This design was run with a modified .lib file in place of the original IHP SG13G2 PDK's. Gate delays, capacitances and power were changed (see the excerpt below), so these are not the results of the original IHP SG13G2. The PDK's .lef, .gds and wire RC files are unchanged.

### src/rtl/clk_enable_network.sv
// ---------------------------------------------------------------------------
// clk_enable_network
//
// Multi-channel clock-enable generator running entirely in the clk domain.
// Each channel divides one of four tick sources by a programmable ratio and
// emits a one-cycle enable pulse and an LED-style toggle at every wrap.
// Source selects come from raw switches. They are synchronised and debounced,
// then applied only at a channel's terminal count, so a channel never
// produces a shortened or doubled period while it switches.
//
// Ports:
//   clk            single system clock, rising edge
//   rst            synchronous active-high reset
//   sel_in         raw switch selects, channel i at [2i+1:2i]
//                  (0 every cycle, 1 div-2 strobe, 2 previous channel, 3 hold)
//   div_max_in     terminal count per channel, channel i at [i*CNT_W +: CNT_W]
//   ch_en_o        one-cycle enable pulse per channel wrap
//   ch_toggle_o    flips at every wrap
//   sel_active_o   select currently applied to each channel
//   sel_switched_o one-cycle pulse when a pending select is applied
// ---------------------------------------------------------------------------
module clk_enable_network #(
   parameter int         NUM_CH          = 3,
   parameter int         CNT_W           = 26,
   parameter int         DEBOUNCE_CYCLES = 50000,
   parameter logic [1:0] RESET_SEL       = 2'b00
) (
   input  logic                    clk,
   input  logic                    rst,
   input  logic [2*NUM_CH-1:0]     sel_in,
   input  logic [NUM_CH*CNT_W-1:0] div_max_in,
   output logic [NUM_CH-1:0]       ch_en_o,
   output logic [NUM_CH-1:0]       ch_toggle_o,
   output logic [2*NUM_CH-1:0]     sel_active_o,
   output logic [NUM_CH-1:0]       sel_switched_o
);

   localparam int                  DB_W    = (DEBOUNCE_CYCLES > 1) ? $clog2(DEBOUNCE_CYCLES) : 1;
   localparam logic [DB_W-1:0]     DB_LAST = DB_W'(DEBOUNCE_CYCLES - 1);
   localparam logic [2*NUM_CH-1:0] SEL_RST = {NUM_CH{RESET_SEL}};

   typedef enum logic [1:0] {
      SRC_EVERY = 2'd0,
      SRC_DIV2  = 2'd1,
      SRC_CHAIN = 2'd2,
      SRC_HOLD  = 2'd3
   } src_e;

   logic [2*NUM_CH-1:0] sync1;
   logic [2*NUM_CH-1:0] sync2;
   logic [2*NUM_CH-1:0] sel_req;
   logic [DB_W-1:0]     db_cnt;
   logic                div2;

   // Switch input path shared by all channels. The bus is brought into the
   // clk domain with two flops, and any change of the synchronised value
   // restarts the debounce count. Once the value has sat still long enough
   // (db_cnt saturated and no new change arriving) it is copied into
   // sel_req. The div-2 phase register also lives here because every
   // channel in div-2 mode shares the same strobe.
   always_ff @(posedge clk) begin
      if (rst) begin
         sync1   <= SEL_RST;
         sync2   <= SEL_RST;
         sel_req <= SEL_RST;
         db_cnt  <= '0;
         div2    <= 1'b0;
      end else begin
         sync1 <= sel_in;
         sync2 <= sync1;
         div2  <= ~div2;
         if (sync1 != sync2) begin
            db_cnt <= '0;
         end else if (db_cnt == DB_LAST) begin
            sel_req <= sync2;
         end else begin
            db_cnt <= db_cnt + DB_W'(1);
         end
      end
   end

   for (genvar i = 0; i < NUM_CH; i++) begin : g_ch
      logic             tick;
      logic             wrap;
      logic             apply;
      logic             chain_src;
      logic [CNT_W-1:0] cnt;
      logic [CNT_W-1:0] max_shadow;
      logic             en_q;
      logic             tog_q;
      logic             sw_q;
      src_e             act_q;
      src_e             req;

      // Channel 0 has no upstream channel, so chain mode behaves like
      // "every cycle" there.
      if (i == 0) begin : g_first
         assign chain_src = 1'b1;
      end else begin : g_next
         assign chain_src = ch_en_o[i-1];
      end

      assign req = src_e'(sel_req[2*i +: 2]);

      // Tick source selected by the applied select. Hold produces no ticks.
      always_comb begin
         tick = 1'b0;
         case (act_q)
            SRC_EVERY: tick = 1'b1;
            SRC_DIV2:  tick = div2;
            SRC_CHAIN: tick = chain_src;
            default:   tick = 1'b0;
         endcase
      end

      // A pending select is applied at the wrap so the current period always
      // completes. A held channel has no wraps to wait for, so it switches
      // on the next cycle instead and keeps its count.
      assign wrap  = tick && (cnt == max_shadow);
      assign apply = (req != act_q) && (wrap || (act_q == SRC_HOLD));

      // Divider counter, shadowed terminal count and registered outputs.
      // The terminal count is only sampled at reset, wrap or select apply,
      // so a new div_max_in mid-count never truncates the running period.
      always_ff @(posedge clk) begin
         if (rst) begin
            cnt        <= '0;
            max_shadow <= div_max_in[i*CNT_W +: CNT_W];
            en_q       <= 1'b0;
            tog_q      <= 1'b0;
            sw_q       <= 1'b0;
            act_q      <= src_e'(RESET_SEL);
         end else begin
            en_q <= wrap;
            sw_q <= apply;
            if (wrap) begin
               cnt   <= '0;
               tog_q <= ~tog_q;
            end else if (tick) begin
               cnt <= cnt + CNT_W'(1);
            end
            if (wrap || apply) begin
               max_shadow <= div_max_in[i*CNT_W +: CNT_W];
            end
            if (apply) begin
               act_q <= req;
            end
         end
      end

      assign ch_en_o[i]             = en_q;
      assign ch_toggle_o[i]         = tog_q;
      assign sel_switched_o[i]      = sw_q;
      assign sel_active_o[2*i +: 2] = act_q;
   end

endmodule

### config.mk
export PLATFORM = ihp-sg13g2
export DESIGN_NAME = clk_enable_network
export DESIGN_NICKNAME = d
export VERILOG_FILES = /design/src/rtl/clk_enable_network.sv
export SDC_FILE = /design/constraint.sdc
export NUM_CORES = 1
export LEC_CHECK = 0
export BUFFER_PORTS_ARGS = -buffer_cell sg13g2_buf_2
export CAP_MARGIN = 20
export CORE_ASPECT_RATIO = 0.6
export CORE_UTILIZATION = 55
export CTS_CLUSTER_SIZE = 5
export DETAILED_ROUTE_END_ITERATION = 12
export HOLD_SLACK_MARGIN = 0.03
export LIB_FILES = /design/modified/sg13g2_stdcell_typ_1p20V_25C.lib
export PLACE_DENSITY_LB_ADDON = 0.12
export SYNTH_ARGS = -nofsm -noshare
export SYNTH_HDL_FRONTEND = slang
export SYNTH_SLANG_ARGS = --single-unit
### constraint.sdc
create_clock -name clk -period 1.5 [get_ports clk]
set_clock_uncertainty 0.15 [all_clocks]
set_input_delay 0.15 -clock clk [delete_from_list [all_inputs] [get_ports clk]]
set_output_delay 0.15 -clock clk [all_outputs]
set_load 0.01 [all_outputs]
### ihp-sg13g2_excerpts/config.mk
# Some lines of ihp-sg13g2/config.mk
# The design's config.mk overrides what is set with ?=.
export DONT_USE_CELLS += \
sg13g2_lgcp_1 \
sg13g2_sighold \
sg13g2_slgcp_1 \
sg13g2_dfrbp_2
export IO_PLACER_V ?= Metal2
export IO_PLACER_H ?= Metal3
export MIN_ROUTING_LAYER    ?= Metal2
export MAX_ROUTING_LAYER    ?= Metal5
### ihp-sg13g2_excerpts/tech.lef
# Some lines of ihp-sg13g2/lef/sg13g2_tech.lef
LAYER Metal1
  TYPE ROUTING ;
  DIRECTION HORIZONTAL ;
  PITCH 0.42 ;
  WIDTH 0.16 ;
END Metal1
LAYER Metal2
  TYPE ROUTING ;
  DIRECTION VERTICAL ;
  PITCH 0.48 ;
  WIDTH 0.20 ;
END Metal2
LAYER Metal3
  TYPE ROUTING ;
  DIRECTION HORIZONTAL ;
  PITCH 0.42 ;
  WIDTH 0.20 ;
END Metal3
LAYER Metal4
  TYPE ROUTING ;
  DIRECTION VERTICAL ;
  PITCH 0.48 ;
  WIDTH 0.20 ;
END Metal4
LAYER Metal5
  TYPE ROUTING ;
  DIRECTION HORIZONTAL ;
  PITCH 0.42 ;
  WIDTH 0.20 ;
END Metal5
# Some lines of ihp-sg13g2/lef/sg13g2_stdcell.lef
SITE CoreSite
  CLASS CORE ;
  SIZE 0.48 BY 3.78 ;
END CoreSite
### ihp-sg13g2_excerpts/setRC.tcl
# Some lines of ihp-sg13g2/setRC.tcl
# kohm/um and pF/um, for estimates until the routed wires are extracted.
set_layer_rc -layer Metal2 -resistance 2.53519E-03 -capacitance 1.69121E-04
set_layer_rc -layer Metal3 -resistance 1.54329E-03 -capacitance 1.82832E-04
set_layer_rc -layer Metal4 -resistance 6.31424E-04 -capacitance 1.66454E-04
set_layer_rc -layer Metal5 -resistance 6.84051E-04 -capacitance 8.57431E-05
set_wire_rc -signal -resistance 2.07259E-03 -capacitance 1.73072E-04
set_wire_rc -clock -resistance 2.48603E-03 -capacitance 1.44812E-04
### ihp-sg13g2_excerpts/modified/cells.lib
/* Modified .lib (not the original IHP SG13G2 values) */
/* Excerpt of the modified library that the flow read. Cells: for some kinds of gate, the type with
   the most total area after synthesis of the first run. Some cells of the worst setup path after
   layout of the first run are included. Delay tables are given for some arcs of that path, cut to
   the rows and columns near its slews and loads. Where several tables fit an arc's edges, the
   slowest sets its delay; tables that set no delay on this path are left out. Further tables are
   examples, with their first few index points only. Other cells, attributes and tables are omitted.
   */
/* /design/modified/sg13g2_stdcell_typ_1p20V_25C.lib (modified) */
library (sg13g2_stdcell_typ_1p20V_25C) {
  delay_model : table_lookup;
  capacitive_load_unit (1,pf);
  leakage_power_unit : "1pW";
  time_unit : "1ns";
  voltage_unit : "1V";
  nom_voltage : 1.2;
  power_lut_template (POWER_7x7ds1) {
    variable_1 : input_transition_time;
    variable_2 : total_output_net_capacitance;
  }
  lu_table_template (TIMING_DELAY_7x7ds1) {
    variable_1 : input_net_transition;
    variable_2 : total_output_net_capacitance;
  }
  power_lut_template (passive_POWER_7x1ds1) {
    variable_1 : input_transition_time;
  }
  cell (sg13g2_a21oi_1) {
    area : 9.072;
    cell_leakage_power : 40.0669;
    pin (Y) {
      direction : "output";
      function : "!((A1*A2)+B1)";
      timing () {
        related_pin : "A1";
        timing_sense : negative_unate;
        timing_type : combinational;
        cell_rise (TIMING_DELAY_7x7ds1) {
          index_1 ("0.0186, 0.0966");
          index_2 ("0.001, 0.0234");
          values ( \
            "0.0403428, 0.153685", \
            "0.0624771, 0.181599" \
          );
        }
      }
    }
    pin (A1) {
      direction : "input";
      capacitance : 0.00232072;
    }
    pin (A2) {
      direction : "input";
      capacitance : 0.00234811;
    }
    pin (B1) {
      direction : "input";
      capacitance : 0.00221628;
    }
  }
  cell (sg13g2_and4_1) {
    area : 14.5152;
    cell_leakage_power : 103.298;
    pin (X) {
      direction : "output";
      function : "(A*B*C*D)";
      timing () {
        related_pin : "A";
        timing_sense : positive_unate;
        timing_type : combinational;
        cell_rise (TIMING_DELAY_7x7ds1) {
          index_1 ("0.0186, 0.0966, 0.174");
          index_2 ("0.001, 0.0234, 0.039");
          values ( \
            "0.0625807, 0.108158, 0.13322", \
            "0.079123, 0.125077, 0.150095", \
            "0.0926338, 0.139092, 0.164277" \
          );
        }
      }
    }
    pin (A) {
      direction : "input";
      capacitance : 0.00260675;
    }
    pin (B) {
      direction : "input";
      capacitance : 0.00274537;
    }
    pin (C) {
      direction : "input";
      capacitance : 0.00274031;
    }
    pin (D) {
      direction : "input";
      capacitance : 0.00274907;
    }
  }
  cell (sg13g2_buf_16) {
    area : 45.36;
    cell_leakage_power : 581.864;
    pin (X) {
      direction : "output";
      function : "A";
    }
    pin (A) {
      direction : "input";
      capacitance : 0.0131284;
    }
  }
  cell (sg13g2_buf_2) {
    area : 9.072;
    pin (X) {
      direction : "output";
      function : "A";
      timing () {
        related_pin : "A";
        timing_sense : positive_unate;
        timing_type : combinational;
        cell_rise (TIMING_DELAY_7x7ds1) {
          index_1 ("0.0186, 0.0966, 0.174");
          index_2 ("0.001, 0.0468");
          values ( \
            "0.0420512, 0.0946515", \
            "0.0701313, 0.123542", \
            "0.0882998, 0.142822" \
          );
        }
      }
    }
    pin (A) {
      direction : "input";
      capacitance : 0.00201683;
    }
  }
  cell (sg13g2_dfrbpq_1) {
    area : 48.9888;
    cell_leakage_power : 183.786;
    pin (Q) {
      direction : "output";
      function : "IQ";
      timing () {
        related_pin : "CLK";
        timing_sense : non_unate;
        timing_type : rising_edge;
        cell_fall (TIMING_DELAY_7x7ds1) {
          index_1 ("0.0186, 0.0966");
          index_2 ("0.0234, 0.039");
          values ( \
            "0.209118, 0.243731", \
            "0.246853, 0.281603" \
          );
        }
      }
    }
    pin (CLK) {
      direction : "input";
      capacitance : 0.00249271;
      internal_power () {
        rise_power (passive_POWER_7x1ds1) {
          index_1 ("0.0186, 0.0966, 0.174");
          values ( \
            "0.00740136, 0.00714254, 0.00716022" \
          );
        }
      }
    }
    pin (D) {
      direction : "input";
      capacitance : 0.00127766;
    }
    pin (RESET_B) {
      direction : "input";
      capacitance : 0.00457799;
    }
    ff (IQ,IQN) {
      clear : "RESET_B'";
      clocked_on : "CLK";
      next_state : "D";
    }
  }
  cell (sg13g2_inv_1) {
    area : 5.4432;
    cell_leakage_power : 46.6224;
    pin (Y) {
      direction : "output";
      function : "!(A)";
      timing () {
        related_pin : "A";
        timing_sense : negative_unate;
        timing_type : combinational;
        cell_rise (TIMING_DELAY_7x7ds1) {
          index_1 ("0.0186, 0.0966");
          index_2 ("0.001, 0.0234");
          values ( \
            "0.0115162, 0.0475423", \
            "0.0223067, 0.0713322" \
          );
        }
      }
    }
    pin (A) {
      direction : "input";
      capacitance : 0.00243733;
    }
  }
  cell (sg13g2_mux2_1) {
    area : 18.144;
    cell_leakage_power : 192.144;
    pin (X) {
      direction : "output";
      function : "(!S*A0)+(S*A1)";
      timing () {
        related_pin : "S";
        timing_sense : negative_unate;
        timing_type : combinational;
        when : "(A0 * !A1)";
        cell_fall (TIMING_DELAY_7x7ds1) {
          index_1 ("0.0186, 0.0966");
          index_2 ("0.001, 0.0234");
          values ( \
            "0.142765, 0.210825", \
            "0.177152, 0.245137" \
          );
        }
      }
      internal_power () {
        related_pin : "S";
        rise_power (POWER_7x7ds1) {
          index_1 ("0.0186, 0.0966, 0.174");
          index_2 ("0.001, 0.0234");
          values ( \
            "0.00925831, 0.00964652", \
            "0.00916514, 0.00953366", \
            "0.00913331, 0.00942962" \
          );
        }
      }
    }
    pin (A0) {
      direction : "input";
      capacitance : 0.00278055;
    }
    pin (A1) {
      direction : "input";
      capacitance : 0.00288461;
    }
    pin (S) {
      direction : "input";
      capacitance : 0.00505031;
    }
  }
  cell (sg13g2_nand2b_2) {
    area : 14.5152;
    pin (Y) {
      direction : "output";
      function : "!(!A_N*B)";
      timing () {
        related_pin : "A_N";
        timing_sense : positive_unate;
        timing_type : combinational;
        cell_rise (TIMING_DELAY_7x7ds1) {
          index_1 ("0.0186, 0.0966");
          index_2 ("0.0468, 0.078");
          values ( \
            "0.0790134, 0.104266", \
            "0.102238, 0.127503" \
          );
        }
      }
    }
    pin (A_N) {
      direction : "input";
      capacitance : 0.00184773;
    }
    pin (B) {
      direction : "input";
      capacitance : 0.00471715;
    }
  }
  cell (sg13g2_nand3_1) {
    area : 9.072;
    cell_leakage_power : 67.1323;
    pin (Y) {
      direction : "output";
      function : "!(A*B*C)";
    }
    pin (A) {
      direction : "input";
      capacitance : 0.00241901;
    }
    pin (B) {
      direction : "input";
      capacitance : 0.00252797;
    }
    pin (C) {
      direction : "input";
      capacitance : 0.0025025;
    }
  }
  cell (sg13g2_nor2_1) {
    area : 7.2576;
    cell_leakage_power : 36.4863;
    pin (Y) {
      direction : "output";
      function : "!(A+B)";
    }
    pin (A) {
      direction : "input";
      capacitance : 0.00307109;
    }
    pin (B) {
      direction : "input";
      capacitance : 0.00294825;
    }
  }
  cell (sg13g2_nor4_1) {
    area : 10.8864;
    pin (Y) {
      direction : "output";
      function : "!(A+B+C+D)";
      timing () {
        related_pin : "A";
        timing_sense : negative_unate;
        timing_type : combinational;
        cell_rise (TIMING_DELAY_7x7ds1) {
          index_1 ("0.0186, 0.0966");
          index_2 ("0.001, 0.0234");
          values ( \
            "0.0915373, 0.302256", \
            "0.111517, 0.322852" \
          );
        }
      }
    }
    pin (A) {
      direction : "input";
      capacitance : 0.00301662;
    }
    pin (B) {
      direction : "input";
      capacitance : 0.00303303;
    }
    pin (C) {
      direction : "input";
      capacitance : 0.00300205;
    }
    pin (D) {
      direction : "input";
      capacitance : 0.00286092;
    }
  }
  cell (sg13g2_o21ai_1) {
    area : 9.072;
    cell_leakage_power : 86.1152;
    pin (Y) {
      direction : "output";
      function : "!((A1+A2)*B1)";
      timing () {
        related_pin : "A2";
        timing_sense : negative_unate;
        timing_type : combinational;
        cell_rise (TIMING_DELAY_7x7ds1) {
          index_1 ("0.0966, 0.174");
          index_2 ("0.001, 0.0234");
          values ( \
            "0.0624072, 0.178914", \
            "0.0770648, 0.203624" \
          );
        }
      }
    }
    pin (A1) {
      direction : "input";
      capacitance : 0.00249495;
    }
    pin (A2) {
      direction : "input";
      capacitance : 0.00247204;
    }
    pin (B1) {
      direction : "input";
      capacitance : 0.00237513;
    }
  }
  cell (sg13g2_or2_1) {
    area : 9.072;
    cell_leakage_power : 41.3622;
    pin (X) {
      direction : "output";
      function : "(A+B)";
      timing () {
        related_pin : "A";
        timing_sense : positive_unate;
        timing_type : combinational;
        cell_rise (TIMING_DELAY_7x7ds1) {
          index_1 ("0.0186, 0.0966");
          index_2 ("0.001, 0.0234, 0.039");
          values ( \
            "0.0529847, 0.115001, 0.155828", \
            "0.0879186, 0.150426, 0.191303" \
          );
        }
      }
    }
    pin (A) {
      direction : "input";
      capacitance : 0.00274031;
    }
    pin (B) {
      direction : "input";
      capacitance : 0.0025498;
    }
  }
  cell (sg13g2_tiehi) {
    area : 7.2576;
    cell_leakage_power : 26.7104;
    pin (L_HI) {
      direction : "output";
      function : "1";
    }
  }
  cell (sg13g2_xor2_1) {
    area : 14.5152;
    cell_leakage_power : 75.775;
    pin (X) {
      direction : "output";
      function : "(A^B)";
      timing () {
        related_pin : "A";
        timing_sense : positive_unate;
        timing_type : combinational;
        when : "!B";
        cell_fall (TIMING_DELAY_7x7ds1) {
          index_1 ("0.0186, 0.0966");
          index_2 ("0.001, 0.0234");
          values ( \
            "0.0841506, 0.143222", \
            "0.111919, 0.171964" \
          );
        }
      }
      internal_power () {
        related_pin : "B";
        rise_power (POWER_7x7ds1) {
          index_1 ("0.0186, 0.0966");
          index_2 ("0.001, 0.0234");
          values ( \
            "0.00489822, 0.00460961", \
            "0.00441786, 0.0043796" \
          );
        }
      }
    }
    pin (A) {
      direction : "input";
      capacitance : 0.00459622;
    }
    pin (B) {
      direction : "input";
      capacitance : 0.00410849;
    }
  }
}
(results with the modified .lib)
After elaboration in Yosys (flattened, before gate mapping)
Cells that the tools add are included.

Input port bits: 86. Memories: 0. Bits in latches: 0. Register bits after elaboration: 206. ROM bits: 0. Bits in writable memories: 0.

Divide/modulo/power cells: 0. Reduce and logical (&&, ||, !) cells: 24. $mul: 0. Shift-type cells: 0. Add/subtract/negate cells: 4. Multiplexer cells: 9. Equality and inequality tests: 17. Order comparisons: 0. Bitwise logic cells: 5.

Operators by type and width (number): 26-bit two-way mux (6); 26-bit by 1-bit adder with 26-bit output (second input constant) (3); 26-bit == test (3); 16-bit by 1-bit adder with 16-bit output (second input constant) (1); 16-bit == test (second input constant) (1); 2-bit == test (second input constant) (6); 2-bit OR reduction (5); 2-bit by 1-bit == test with 1-bit output (second input constant) (3); 1-bit logical AND (6); 2-bit zero test (3); 1-bit logical OR (6); 2-bit != test (3); 6-bit != test (1); 1-bit case mux with 3 select lines (2); 2-bit nonzero test (3); 1-bit inverter (5); 1-bit case mux with 2 select lines (1); 2-bit AND reduction (1).

Depth between registers and ports, before layout
Gate-level depths: netlist of the first run.

Depth after elaboration: 9. Mapped depth: 11. Depth with buffers taken out: 6.

Least setup slack after synthesis of the first run
Ideal clock, no wire load.

Path type: flip-flop to flip-flop. Start point: reg g_ch[2].cnt[9]. End point: reg g_ch[2].max_shadow[10]. Slack: 0.265 ns. Data arrival time: 0.964 ns. Buffers on the path: 4. Cell stages (with the launch flop): 11. Required time: 1.228 ns. Cell sequence: dfrbpq_1 buf_8 xor2_1 nor4_1 nand4_1 o21ai_1 buf_4 nand2b_2 buf_16 buf_16 mux2_1.

Longest elaborated chain between the ends: 6.

Ends and longest elaborated chain: start, declared (line 87) `logic [CNT_W-1:0] cnt;`; start signal, assigned (line 140) `cnt <= cnt + CNT_W'(1);`; 26-bit == test (*) (line 119) `assign wrap = tick && (cnt == max_shadow);`; 1-bit logical AND (*) (line 119); 1-bit logical OR (line 120) `assign apply = (req != act_q) && (wrap || (act_q == SRC_HOLD));`; 1-bit logical AND (line 120); 1-bit logical OR (*) (line 142) `if (wrap || apply) begin`; 2-bit nonzero test (no source line) (*); end signal, assigned (line 128) `max_shadow <= div_max_in[i*CNT_W +: CNT_W];`; end signal, assigned (line 143) `max_shadow <= div_max_in[i*CNT_W +: CNT_W];`; end, declared (line 88) `logic [CNT_W-1:0] max_shadow;`.

Every way passes the cells marked *; elsewhere a longest branch is shown, timed or not. A chain may end at the register's enable or synchronous reset.

Worst setup path after layout of the first run
Start point: reg g_ch[2].cnt[3]. End point: reg g_ch[2].max_shadow[24].

Same word-level chain as after synthesis.

Use of the excerpt's cells after synthesis of the first run
Cells by type: dfrbpq_1 (number 206, area 10091.7 µm²); xor2_1 (number 132, area 1916.0 µm²); mux2_1 (number 78, area 1415.2 µm²); nor2_1 (number 104, area 754.8 µm²); nand3_1 (number 43, area 390.1 µm²); buf_16 (number 6, area 272.2 µm²); nor4_1 (number 19, area 206.8 µm²); a21oi_1 (number 19, area 172.4 µm²); o21ai_1 (number 18, area 163.3 µm²); and4_1 (number 9, area 130.6 µm²); buf_2 (number 12, area 108.9 µm²); inv_1 (number 18, area 98.0 µm²); or2_1 (number 6, area 54.4 µm²); nand2b_2 (number 1, area 14.5 µm²); tiehi (number 1, area 7.3 µm²); types not in the excerpt (16) (number 243, area 2641.7 µm²); all cells (number 915, area 18437.9 µm²).

Cell delays on the worst setup path of the routed design of the first run
With extracted wires. A load is pins plus wire; the timer also models wire resistance, so a delay can differ from the table's value at that load.

Path type: flip-flop to flip-flop. Clock arrival at the launching flip-flop: 0.1956 ns.

Arcs: dfrbpq_1 (arc CLK -> Q, transitions rise -> fall, input wire delay 0.0000 ns, input slew 0.0156 ns, fanout 5, load capacitance 0.0263 pF, cell delay 0.2139 ns, output arrival 0.4094 ns); xor2_1 (arc A -> X, transitions fall -> fall, input wire delay 0.0002 ns, input slew 0.0864 ns, fanout 1, load capacitance 0.0040 pF, cell delay 0.1164 ns, output arrival 0.5260 ns); nor4_1 (arc A -> Y, transitions fall -> rise, input wire delay 0.0000 ns, input slew 0.0513 ns, fanout 1, load capacitance 0.0095 pF, cell delay 0.1795 ns, output arrival 0.7056 ns); nand4_1 (arc D -> Y, transitions rise -> fall, input wire delay 0.0001 ns, input slew 0.1685 ns, fanout 3, load capacitance 0.0125 pF, cell delay 0.1282 ns, output arrival 0.8340 ns); o21ai_1 (arc A2 -> Y, transitions fall -> rise, input wire delay 0.0002 ns, input slew 0.1058 ns, fanout 2, load capacitance 0.0062 pF, cell delay 0.0914 ns, output arrival 0.9256 ns); nand2b_2 (arc A_N -> Y, transitions rise -> rise, input wire delay 0.0000 ns, input slew 0.0744 ns, fanout 8, load capacitance 0.0596 pF, cell delay 0.1055 ns, output arrival 1.0311 ns); buf_2 (arc A -> X, transitions rise -> rise, input wire delay 0.0012 ns, input slew 0.0772 ns, fanout 7, load capacitance 0.0446 pF, cell delay 0.1134 ns, output arrival 1.1457 ns); mux2_1 (arc S -> X, transitions rise -> fall, input wire delay 0.0002 ns, input slew 0.0748 ns, fanout 1, load capacitance 0.0063 pF, cell delay 0.1837 ns, output arrival 1.3296 ns).

Data arrival time: 1.3297 ns. Required time: 1.4242 ns. Slack: 0.0945 ns.

(results with the modified .lib)
==> results of run 1 <==
[cell usage after synthesis (19+ instances only)]
cell type and number:
dfrbpq_1 206, xor2_1 132, nor2_1 104, mux2_1 78, nand2_1 44, nand3_1 43
xnor2_1 43, buf_1 35, nand4_1 23, a21oi_1 19, nor4_1 19
[layer usage]
| layer | global-route usage [%] | vias to the layer above | wire length, um |
|---|---|---|---|
| Metal5 | 0 | - | 0 |
| Metal4 | 0 | 0 | 168 |
| Metal3 | 14.3 | 29 | 13900 |
| Metal2 | 19.1 | 2914 | 15800 |
| Metal1 | - | 3824 | - |
[worst paths after layout]
check / cells past startpoint / endpoint / start / slack [ns]
hold reg to reg: 1 / div2 / div2 / 0.10
setup reg to reg: 7 / g_ch[2].max_shadow[24] / g_ch[2].cnt[3] / 0.09
setup / recovery: 7 / g_ch[2].max_shadow[24] / g_ch[2].cnt[3] / 0.09
hold / removal: 1 / div2 / div2 / 0.10
[where the power goes]
part	total [mW]	switching (mW)	internal [mW]
combinational	0.582	0.255	0.327
sequential	5.26	0.114	5.15
clock	5.14	1.71	3.43
total	11.0	2.08	8.90
[worst max-delay path, stage by stage (launching register included)]
cell and delay [ns]:
dfrbpq_1 0.21, xor2_1 0.12, nor4_1 0.18, nand4_1 0.13, o21ai_1 0.09, nand2b_2 0.11
buf_2 0.11, mux2_1 0.18
[final cells by class]
cell class                      instances  share of cell area, %
Clock buffer                           58                   10.0
Clock inverter                          1                 0.0227
Inverter                               18                  0.408
Multi-Input combinational cell        612                   30.0
Sequential cell                       206                   42.0
Tie cell                              206                   6.23
Timing Repair Buffer                  238                   11.2
[cell usage in the layout, fill, tap and decap left out]
master,netlist,layout
buf_16,6,48
nor2_1,104,104
nand2_1,44,44
or3_1,3,3
nand2b_2,1,1
xor2_1,132,132
dlygate4sd3_1,0,85
buf_8,7,10
and4_1,9,9
nor3_1,14,14
or2_1,6,6
nor3_2,1,1
o21ai_1,18,18
xnor2_1,43,43
and3_1,8,8
a22oi_1,2,2
a221oi_1,3,3
dfrbpq_1,206,206
buf_1,35,42
nand3_1,43,43
nand2b_1,10,10
mux2_1,78,78
buf_2,12,111
inv_1,18,19
and2_1,11,11
nor4_1,19,16
nor4_2,3,6
tiehi,1,206
nor2b_1,18,18
a21oi_1,19,19
nand4_1,23,23
[cell families (layout without fill, tap and decap cells)]
group | after synthesis | after routing | share of synthesized area (%)
other | 1 | 206 | 0.0394
XOR/XNOR | 175 | 175 | 13.8
buffers and inverters | 96 | 315 | 6.29
AO/OA/AOI/OAI | 42 | 42 | 2.17
AND/OR/NAND/NOR | 317 | 317 | 15.3
flip-flops | 206 | 206 | 54.7
multiplexers | 78 | 78 | 7.68
[flip-flops by register name, summed over array words and instances, names as in the netlist]
signal,flops
g_ch.cnt,78
g_ch.max_shadow,78
db_cnt,16
g_ch.act_q,6
sel_req,6
sync1,6
sync2,6
g_ch.en_q,3
g_ch.sw_q,3
g_ch.tog_q,3
div2,1
[repair_timing]
action | CTS | global route
setup buffers | 0 | 0
hold endpoints to repair | 87 | 0
hold buffers | 85 | 0
setup endpoints to repair | 0 | 73
gates resized for setup | 0 | 8
[stage by stage]
stage | hold slack [ns] | setup slack [ns] | power, mW | cell area (um2) | util, %
CTS | 0.103 | 0.00422 | 11.0 | 24000 | 72.7
floorplan | 0.0776 | 0.265 | 5.61 | 19900 | -
global route | 0.122 | 0.00312 | 11.4 | 24000 | 72.9
global placement | 0.0946 | 0.0274 | 5.75 | 20200 | 61.2
detailed placement | 0.0985 | 0.00579 | 5.75 | 20200 | 61.2
finish | 0.103 | 0.0945 | 11.0 | 24000 | 72.9
==> metrics.md, run 1 <==
| Metric | Value |
|---|---|
| Status | finished, final reports clean |
| FF+latch count, synth | 206 |
| Main area contributors after synthesis | dfrbpq_1 (55%), xor2_1 (10%), mux2_1 (7.7%) |
| Io pins | 101 |
| CP required | 1.42 ns |
| Cell taking the most area after synthesis | dfrbpq_1 |
| Fin Setup TNS | 0 ns |
| Unrepaired setup endpoints after global routing | false |
| Worst-path fanout max | 8 |
| Syn Area/Cell | 20.2 um2 |
| Number of CTS-inserted buffers | 51 |
| Top_reg_cell synth | dfrbpq_1 |
| Global route overflow | 0 |
| CP Capture Type | register |
| Largest net degree at the start of global routing | 9 |
| Max cap viols | 0 |
| Share of the synthesized area in the top cell type | 54.7% |
| DRT Pass-1 Iters | 4 |
| Clock slew at reported path FFs | 0.02 ns |
| WS Path Type | reg -> reg |
| YS warnings | 1 |
| Die Span X | 271 um |
| Storage cell area | 0.0101 mm2 |
| Worst skew pair latency | 0.20 ns |
| DRC viols | 0 |
| Sequential area share after synthesis | 54.7% |
| Filler cells | 1365 |
| Per-cell routed wire length | 22.3 um |
| Crit path DAT | 1.33 ns |
| Slew Limit Fails | 0 |
| Placed cell count | 1195 |
| Worst min path class | reg -> reg |
| Maximum VDD drop | 3.40 mV |
| Placer Congestion | 0.478 |
| Initial antenna violation count | 0 |
| Share of cells above drive strength 1 | 13.2% |
| Die Span Y | 177 um |
| First-pass GRT wire length | 47100 um |
| Worst slew margin | 90.8% |
| PD cells | 457 mW/mm2 |
| Drt via density | 5.05 |
| Post-Syn Instances | 915 |
| Netlist cell types | 31 |
| Total length of routed wires | 29800 um |
| Final hold violation count | 0 |
| Least-Margin Pin Slew | 0.232 ns |
| Tap cells | 0 |
| Minimum clock period | 1.41 ns |
| # diodes | 0 |
| Fin crit share | 93.7% |
| Multi-input logic area | 0.00721 mm2 |
| Die Area | 0.0480 mm2 |
| Port Buf Inserts | 100 |
| Final setup fails | 0 |
| Starting density of the core | 55.9% |
| Row count | 37 |
| Vias in the first global route | 7456 |
| Final nets | 1419 |
| Startpoint Class | register |
| Antenna Nets Post-Route | 0 |
| DP Wirelength | 21600 um |
| TritonCTS clock tree | done |
| Peak Freq | 711 MHz |
| Total GRT Usage | 8.25% |
| P&R area growth vs syn | 30.2% |
| DR iter-0 viols | 254 |
| Max-fanout violation count | 0 |
| CTS Buffer Depth | 3 |
| Clk sinks | 206 |
| Core Area | 0.0330 mm2 |
| Final Non-Filler Cells | 1339 |
| CTS Root Buffer Type | buf_8 |
| Leak | 339 nW |
| H-tree Lvls | 3 |
| Via count | 6767 |
| Synthesized cell area | 0.0184 mm2 |
No activity file was read; power rests on OpenSTA's default activity.
==> inputs of run 2 (changes only) <==
==> constraint.sdc (replaced) <==
create_clock -name clk -period 1.3 [get_ports clk]
set_clock_uncertainty 0.15 [all_clocks]
set_input_delay 0.13 -clock clk [delete_from_list [all_inputs] [get_ports clk]]
set_output_delay 0.13 -clock clk [all_outputs]
set_load 0.01 [all_outputs]
(results with the modified .lib)
==> metrics.md, run 2 (synthesized netlist as in run 1, its figures left out) <==
| Metric | Value |
|---|---|
| Status | finished with violations (was finished, final reports clean) |
| Violated checks | setup timing |
| Most common cell after layout, fill and taps aside | tiehi |
| Maximum VDD drop | 7.56 mV (was 3.40 mV) |
| Metal2 Routed Length | 17200 um (was 15800 um) |
| Metal4 wire length | 363 um (was 168 um) |
| # diodes | 0 (unchanged) |
| Register-to-register setup slack | -0.02 ns (was 0.09 ns) |
| Final nets | 1503 (was 1419) |
| DRT Pass-1 Iters | 4 (unchanged) |
| Clk sinks | 206 (unchanged) |
| Setup ws final | -0.0205 ns (was 0.0945 ns) |
| Minimum clock period | 1.32 ns (was 1.41 ns) |
| Antenna Nets Post-Route | 0 (unchanged) |
| Die Span X | 271 um (unchanged) |
| PD cells | 510 mW/mm2 (was 457 mW/mm2) |
| Regs by FF count | g_ch.cnt x78, g_ch.max_shadow x78, db_cnt x16 (unchanged) |
| WL Metal3 | 14100 um (was 13900 um) |
| Multi-input logic area | 0.00732 mm2 (was 0.00721 mm2) |
| DRC viols | 0 (unchanged) |
| Final setup fails | 19 (was 0) |
| Per-cell routed wire length | 22.3 um (about the same) |
| Peak Freq | 757 MHz (was 711 MHz) |
| Die Span Y | 177 um (unchanged) |
| Share of cells above drive strength 1 | 15.3% (was 13.2%) |
| Die Area | 0.0480 mm2 (unchanged) |
| CTS Root Buffer Type | buf_8 (unchanged) |
| Final hold violation count | 0 (unchanged) |
| Storage cell area | 0.0101 mm2 (about the same) |
| Vias in the first global route | 7808 (was 7456) |
| Max cap viols | 0 (unchanged) |
| Max-fanout violation count | 0 (unchanged) |
| Worst skew pair latency | 0.20 ns (about the same) |
| FF-to-FF path depth | 8 (was 7) |
| Core Area | 0.0330 mm2 (unchanged) |
| Reg2reg end | g_ch[2].max_shadow[21] (was g_ch[2].max_shadow[24]) |
| Cell Area, Placed | 0.0207 mm2 (was 0.0202 mm2) |
| Reg2reg start | g_ch[2].max_shadow[14] (was g_ch[2].cnt[3]) |
| Initial antenna violation count | 0 (unchanged) |
| Startpoint Class | register (unchanged) |
| Highest-count cells in the layout ignoring fill and taps | tiehi (206), dfrbpq_1 (197), xor2_1 (132) (was dfrbpq_1 (206), tiehi (206), xor2_1 (132)) |
| CP required | 1.23 ns (was 1.42 ns) |
| Tap cells | 0 (unchanged) |
| Global route overflow | 0 (unchanged) |
| Drt via density | 5.07 (was 5.05) |
| Placer Congestion | 0.476 (was 0.478) |
| Fin crit share | 102% (was 93.7%) |
| Total length of routed wires | 31700 um (was 29800 um) |
| Port Buf Inserts | 100 (unchanged) |
| Slew Limit Fails | 0 (unchanged) |
| P&R area growth vs syn | 35.7% (was 30.2%) |
| First-pass GRT wire length | 49800 um (was 47100 um) |
| Fin Setup TNS | -0.173 ns (was 0 ns) |
| DR iter-0 viols | 245 (was 254) |
| Unrepaired setup endpoints after global routing | true (was false) |
| Largest net degree at the start of global routing | 9 (unchanged) |
| CP Capture Type | register (unchanged) |
| CTS Buffer Depth | 3 (unchanged) |
| TritonCTS clock tree | done (unchanged) |
| Filler cells | 1352 (was 1365) |
| Worst hold stages | 1 (unchanged) |
| WS Path Type | reg -> reg (unchanged) |
| Io pins | 101 (unchanged) |
| Total GRT Usage | 8.73% (was 8.25%) |
| DP Wirelength | 22400 um (was 21600 um) |
| Via count | 7216 (was 6767) |
| Min-delay src | div2 (unchanged) |
| Number of CTS-inserted buffers | 51 (unchanged) |
| Leak | 313 nW (was 339 nW) |
| H-tree Lvls | 3 (unchanged) |
| Starting density of the core | 55.9% (unchanged) |
| Clock slew at reported path FFs | 0.02 ns (about the same) |
| Design area | 0.0250 mm2 (was 0.0240 mm2) |
| Worst slew margin | 91.8% (was 90.8%) |
| Crit path DAT | 1.25 ns (was 1.33 ns) |
| Least-Margin Pin Slew | 0.204 ns (was 0.232 ns) |
| Row count | 37 (unchanged) |
| Worst-path fanout max | 7 (was 8) |
| Hold EP | div2 (unchanged) |
| Worst min path class | reg -> reg (unchanged) |
==> run 2: critical path, stage by stage (launching register included) <==
cell and delay (ns):
dfrbpq_2 0.18, xor2_1 0.11, nor4_2 0.13, buf_2 0.08
nand4_1 0.09, o21ai_1 0.11, nand2b_2 0.11, buf_8 0.08
mux2_1 0.16
==> run 2: report_power, final <==
group          switching [mW]  total [mW]  internal [mW]
logic                   0.333       0.751          0.417
registers               0.119        6.06           5.94
clock network            2.00        5.95           3.96
==> run 2: metrics by stage <==
| step | utilization (%) | std cells | power (mW) | setup slack [ns] | hold slack, ns |
|---|---|---|---|---|---|
| 4_1_cts | 74.9 | 1412 | 12.8 | -0.0262 | 0.102 |
| 2_1_floorplan | - | 1120 | 6.48 | 0.0645 | 0.0576 |
| 3_3_place_gp | 62.7 | 1265 | 6.65 | -0.0801 | 0.0989 |
| 6_report | 75.9 | 1423 | 12.8 | -0.0205 | 0.100 |
| 3_5_place_dp | 62.7 | 1265 | 6.66 | -0.0970 | 0.0978 |
| 5_1_grt | 75.9 | 1423 | 13.2 | -0.0767 | 0.120 |
==> run 2: repair_timing <==
item / 4_1_cts / 5_1_grt
hold buffers: 85 / 0
gates resized for setup: 30 / 46
hold endpoints to repair: 89 / 0
setup buffers: 3 / 11
gates cloned: 0 / 0
pin swaps: 5 / 19
endpoints found under the setup margin: 103 / 145
==> run 2: how the worst max path moves through the flow <==
stage	start	end	slack, ns	cells past startpoint
after floorplan	g_ch[2].cnt[9]	g_ch[2].max_shadow[10]	0.06	10
after global placement	g_ch[0].cnt[23]	g_ch[0].cnt[10]	-0.08	8
after detailed placement	g_ch[0].cnt[23]	g_ch[0].cnt[11]	-0.1	8
after CTS	g_ch[2].cnt[14]	g_ch[2].cnt[0]	-0.03	9
after global routing	g_ch[2].max_shadow[14]	g_ch[2].max_shadow[21]	-0.08	8
final	g_ch[2].max_shadow[14]	g_ch[2].max_shadow[21]	-0.02	8
==> run 2: layout make-up <==
type | instances | share of cell area (%)
Sequential cell | 206 | 40.4
Multi-Input combinational cell | 612 | 29.3
Timing Repair Buffer | 322 | 14.3
Clock buffer | 58 | 9.65
Tie cell | 206 | 5.98
Inverter | 18 | 0.392
Clock inverter | 1 | 0.0218
==> run 2: routing by layer <==
layer	global-route usage [%]	part of all wire [%]
Metal5	0	0
Metal4	0.145	1.1
Metal3	14.6	45
Metal2	20.8	54
==> inputs of run 3 (changes only) <==
--- a/config.mk
+++ b/config.mk
@@ -7,7 +7,7 @@
 export LEC_CHECK = 0
 export BUFFER_PORTS_ARGS = -buffer_cell sg13g2_buf_2
 export CAP_MARGIN = 20
-export CORE_ASPECT_RATIO = 0.6
+export CORE_ASPECT_RATIO = 0.9
 export CORE_UTILIZATION = 55
 export CTS_CLUSTER_SIZE = 5
 export DETAILED_ROUTE_END_ITERATION = 12
(results with the modified .lib)
==> metrics.md, run 3 (synthesized netlist as in run 1, its figures left out) <==
| Metric | Value |
|---|---|
| Final setup fails | 0 (was 19) |
| Vias in the first global route | 7695 (was 7808) |
| Placed cell count | 1281 (was 1265) |
| Most common cell after layout, fill and taps aside | tiehi (unchanged) |
| Crit path DAT | 1.20 ns (was 1.25 ns) |
| Regs by FF count | g_ch.cnt x78, g_ch.max_shadow x78, db_cnt x16 (unchanged) |
| Worst min path class | reg -> reg (unchanged) |
| Via count | 7232 (was 7216) |
| Metal2 Routed Length | 17700 um (was 17200 um) |
| Worst slew margin | 92.8% (was 91.8%) |
| Peak Freq | 786 MHz (was 757 MHz) |
| WS Path Type | reg -> reg (unchanged) |
| Total power | 12.7 mW (was 12.8 mW) |
| Slew Limit Fails | 0 (unchanged) |
| CP required | 1.23 ns (about the same) |
| Maximum VDD drop | 11.9 mV (was 7.56 mV) |
| Per-cell routed wire length | 21.7 um (was 22.3 um) |
| Minimum clock period | 1.27 ns (was 1.32 ns) |
| Initial antenna violation count | 0 (unchanged) |
| Top sig layer | Metal5 (was Metal4) |
| WL Metal3 | 13000 um (was 14100 um) |
| Drt via density | 5.03 (was 5.07) |
| TritonCTS clock tree | done (unchanged) |
| # diodes | 0 (unchanged) |
| Highest-count cells in the layout ignoring fill and taps | tiehi (206), dfrbpq_1 (201), xor2_1 (132) (was tiehi (206), dfrbpq_1 (197), xor2_1 (132)) |
| Fin crit share | 97.9% (was 102%) |
| Global route overflow | 0 (unchanged) |
| Unrepaired setup endpoints after global routing | true (unchanged) |
| Total GRT Usage | 8.72% (was 8.73%) |
| CTS Root Buffer Type | buf_8 (unchanged) |
| DR iter-0 viols | 271 (was 245) |
| CP Capture Type | register (unchanged) |
| Die Area | 0.0476 mm2 (was 0.0480 mm2) |
| DRT Pass-1 Iters | 4 (unchanged) |
| PD cells | 507 mW/mm2 (was 510 mW/mm2) |
| Clock slew at reported path FFs | 0.02 ns (about the same) |
| P&R area growth vs syn | 36.2% (was 35.7%) |
| Max cap viols | 0 (unchanged) |
| Total length of routed wires | 31200 um (was 31700 um) |
| Startpoint Class | register (unchanged) |
| Starting density of the core | 56.3% (was 55.9%) |
| Port Buf Inserts | 100 (unchanged) |
| Number of CTS-inserted buffers | 51 (unchanged) |
| Largest net degree at the start of global routing | 9 (unchanged) |
| Io pins | 101 (unchanged) |
| Final core utilization | 76.7% (was 75.9%) |
| Clk sinks | 206 (unchanged) |
| Final nets | 1517 (was 1503) |
| Tap cells | 0 (unchanged) |
| Row count | 45 (was 37) |
| Final Non-Filler Cells | 1437 (was 1423) |
| First-pass GRT wire length | 48400 um (was 49800 um) |
| Core Area | 0.0327 mm2 (was 0.0330 mm2) |
| Share of cells above drive strength 1 | 15.1% (was 15.3%) |
| Worst-path fanout max | 6 (was 7) |
| Worst skew pair latency | 0.20 ns (about the same) |
| H-tree Lvls | 3 (unchanged) |
| DRC viols | 0 (unchanged) |
| Leak | 308 nW (was 313 nW) |
| Metal4 wire length | 420 um (was 363 um) |
| Antenna Nets Post-Route | 0 (unchanged) |
| Placer Congestion | 0.482 (was 0.476) |
| Die Span X | 228 um (was 271 um) |
| Least-Margin Pin Slew | 0.181 ns (was 0.204 ns) |
| Die Span Y | 209 um (was 177 um) |
| Design area | 0.0251 mm2 (was 0.0250 mm2) |
| Max-fanout violation count | 0 (unchanged) |
| CTS Buffer Depth | 3 (unchanged) |
| DP Wirelength | 22000 um (was 22400 um) |
| Filler cells | 1291 (was 1352) |
| Status | finished, final reports clean (was finished with violations) |
| Cell Area, Placed | 0.0208 mm2 (was 0.0207 mm2) |
| Final hold violation count | 0 (unchanged) |
==> run 3: worst paths after layout <==
| kind | cells past startpoint | endpoint | from | slack, ns |
|---|---|---|---|---|
| hold / removal | 1 | div2 | div2 | 0.11 |
| hold reg to reg | 1 | div2 | div2 | 0.11 |
| setup / recovery | 7 | g_ch[0].max_shadow[13] | g_ch[0].max_shadow[19] | 0.03 |
| setup reg to reg | 7 | g_ch[0].max_shadow[13] | g_ch[0].max_shadow[19] | 0.03 |
==> run 3: critical path: stages (launching register included) <==
cell and delay [ns]:
dfrbpq_2 0.18, xor2_1 0.12, nor4_2 0.14, nand4_1 0.12
o21ai_1 0.09, nand2b_2 0.11, buf_4 0.09, mux2_1 0.16
==> run 3: repair_timing <==
| action | in CTS | in global routing |
|---|---|---|
| setup buffers | 6 | 11 |
| hold buffers | 85 | 0 |
| endpoints found under the setup margin | 95 | 131 |
| resized for setup | 27 | 47 |
| pin swaps | 11 | 16 |
| cloned | 0 | 0 |
| endpoints found under the hold margin | 96 | 0 |
==> run 3: power by group <==
part	total (mW)	switching, mW	internal (mW)
clock	5.92	1.96	3.96
sequential	6.05	0.112	5.94
combinational	0.759	0.335	0.424
total	12.7	2.41	10.3
==> run 3: layer usage <==
metal   up-vias  track usage (%)
Metal1     4042                -
Metal2     3115             22.0
Metal3       71             13.7
Metal4        4           0.0374
Metal5        -                0
==> run 3: area by class of cell <==
cell class                 instances  area (um2)  area share, %
sequential                       206       10100           40.2
inverter                          18        98.0          0.390
multi-input combinational        612        7300           29.1
tie                              206        1500           5.95
clock inverter                     1        5.44         0.0217
timing repair buffer             336        3710           14.7
clock buffer                      58        2410           9.61
==> run 3: stage by stage <==
stage | setup TNS [ns] | hold slack, ns | setup slack, ns
2_1_floorplan | 0 | 0.0576 | 0.0645
3_3_place_gp | -4.40 | 0.0995 | -0.104
3_5_place_dp | -6.09 | 0.100 | -0.132
4_1_cts | -0.0637 | 0.109 | -0.0136
5_1_grt | -1.62 | 0.116 | -0.0579
6_report | 0 | 0.105 | 0.0275
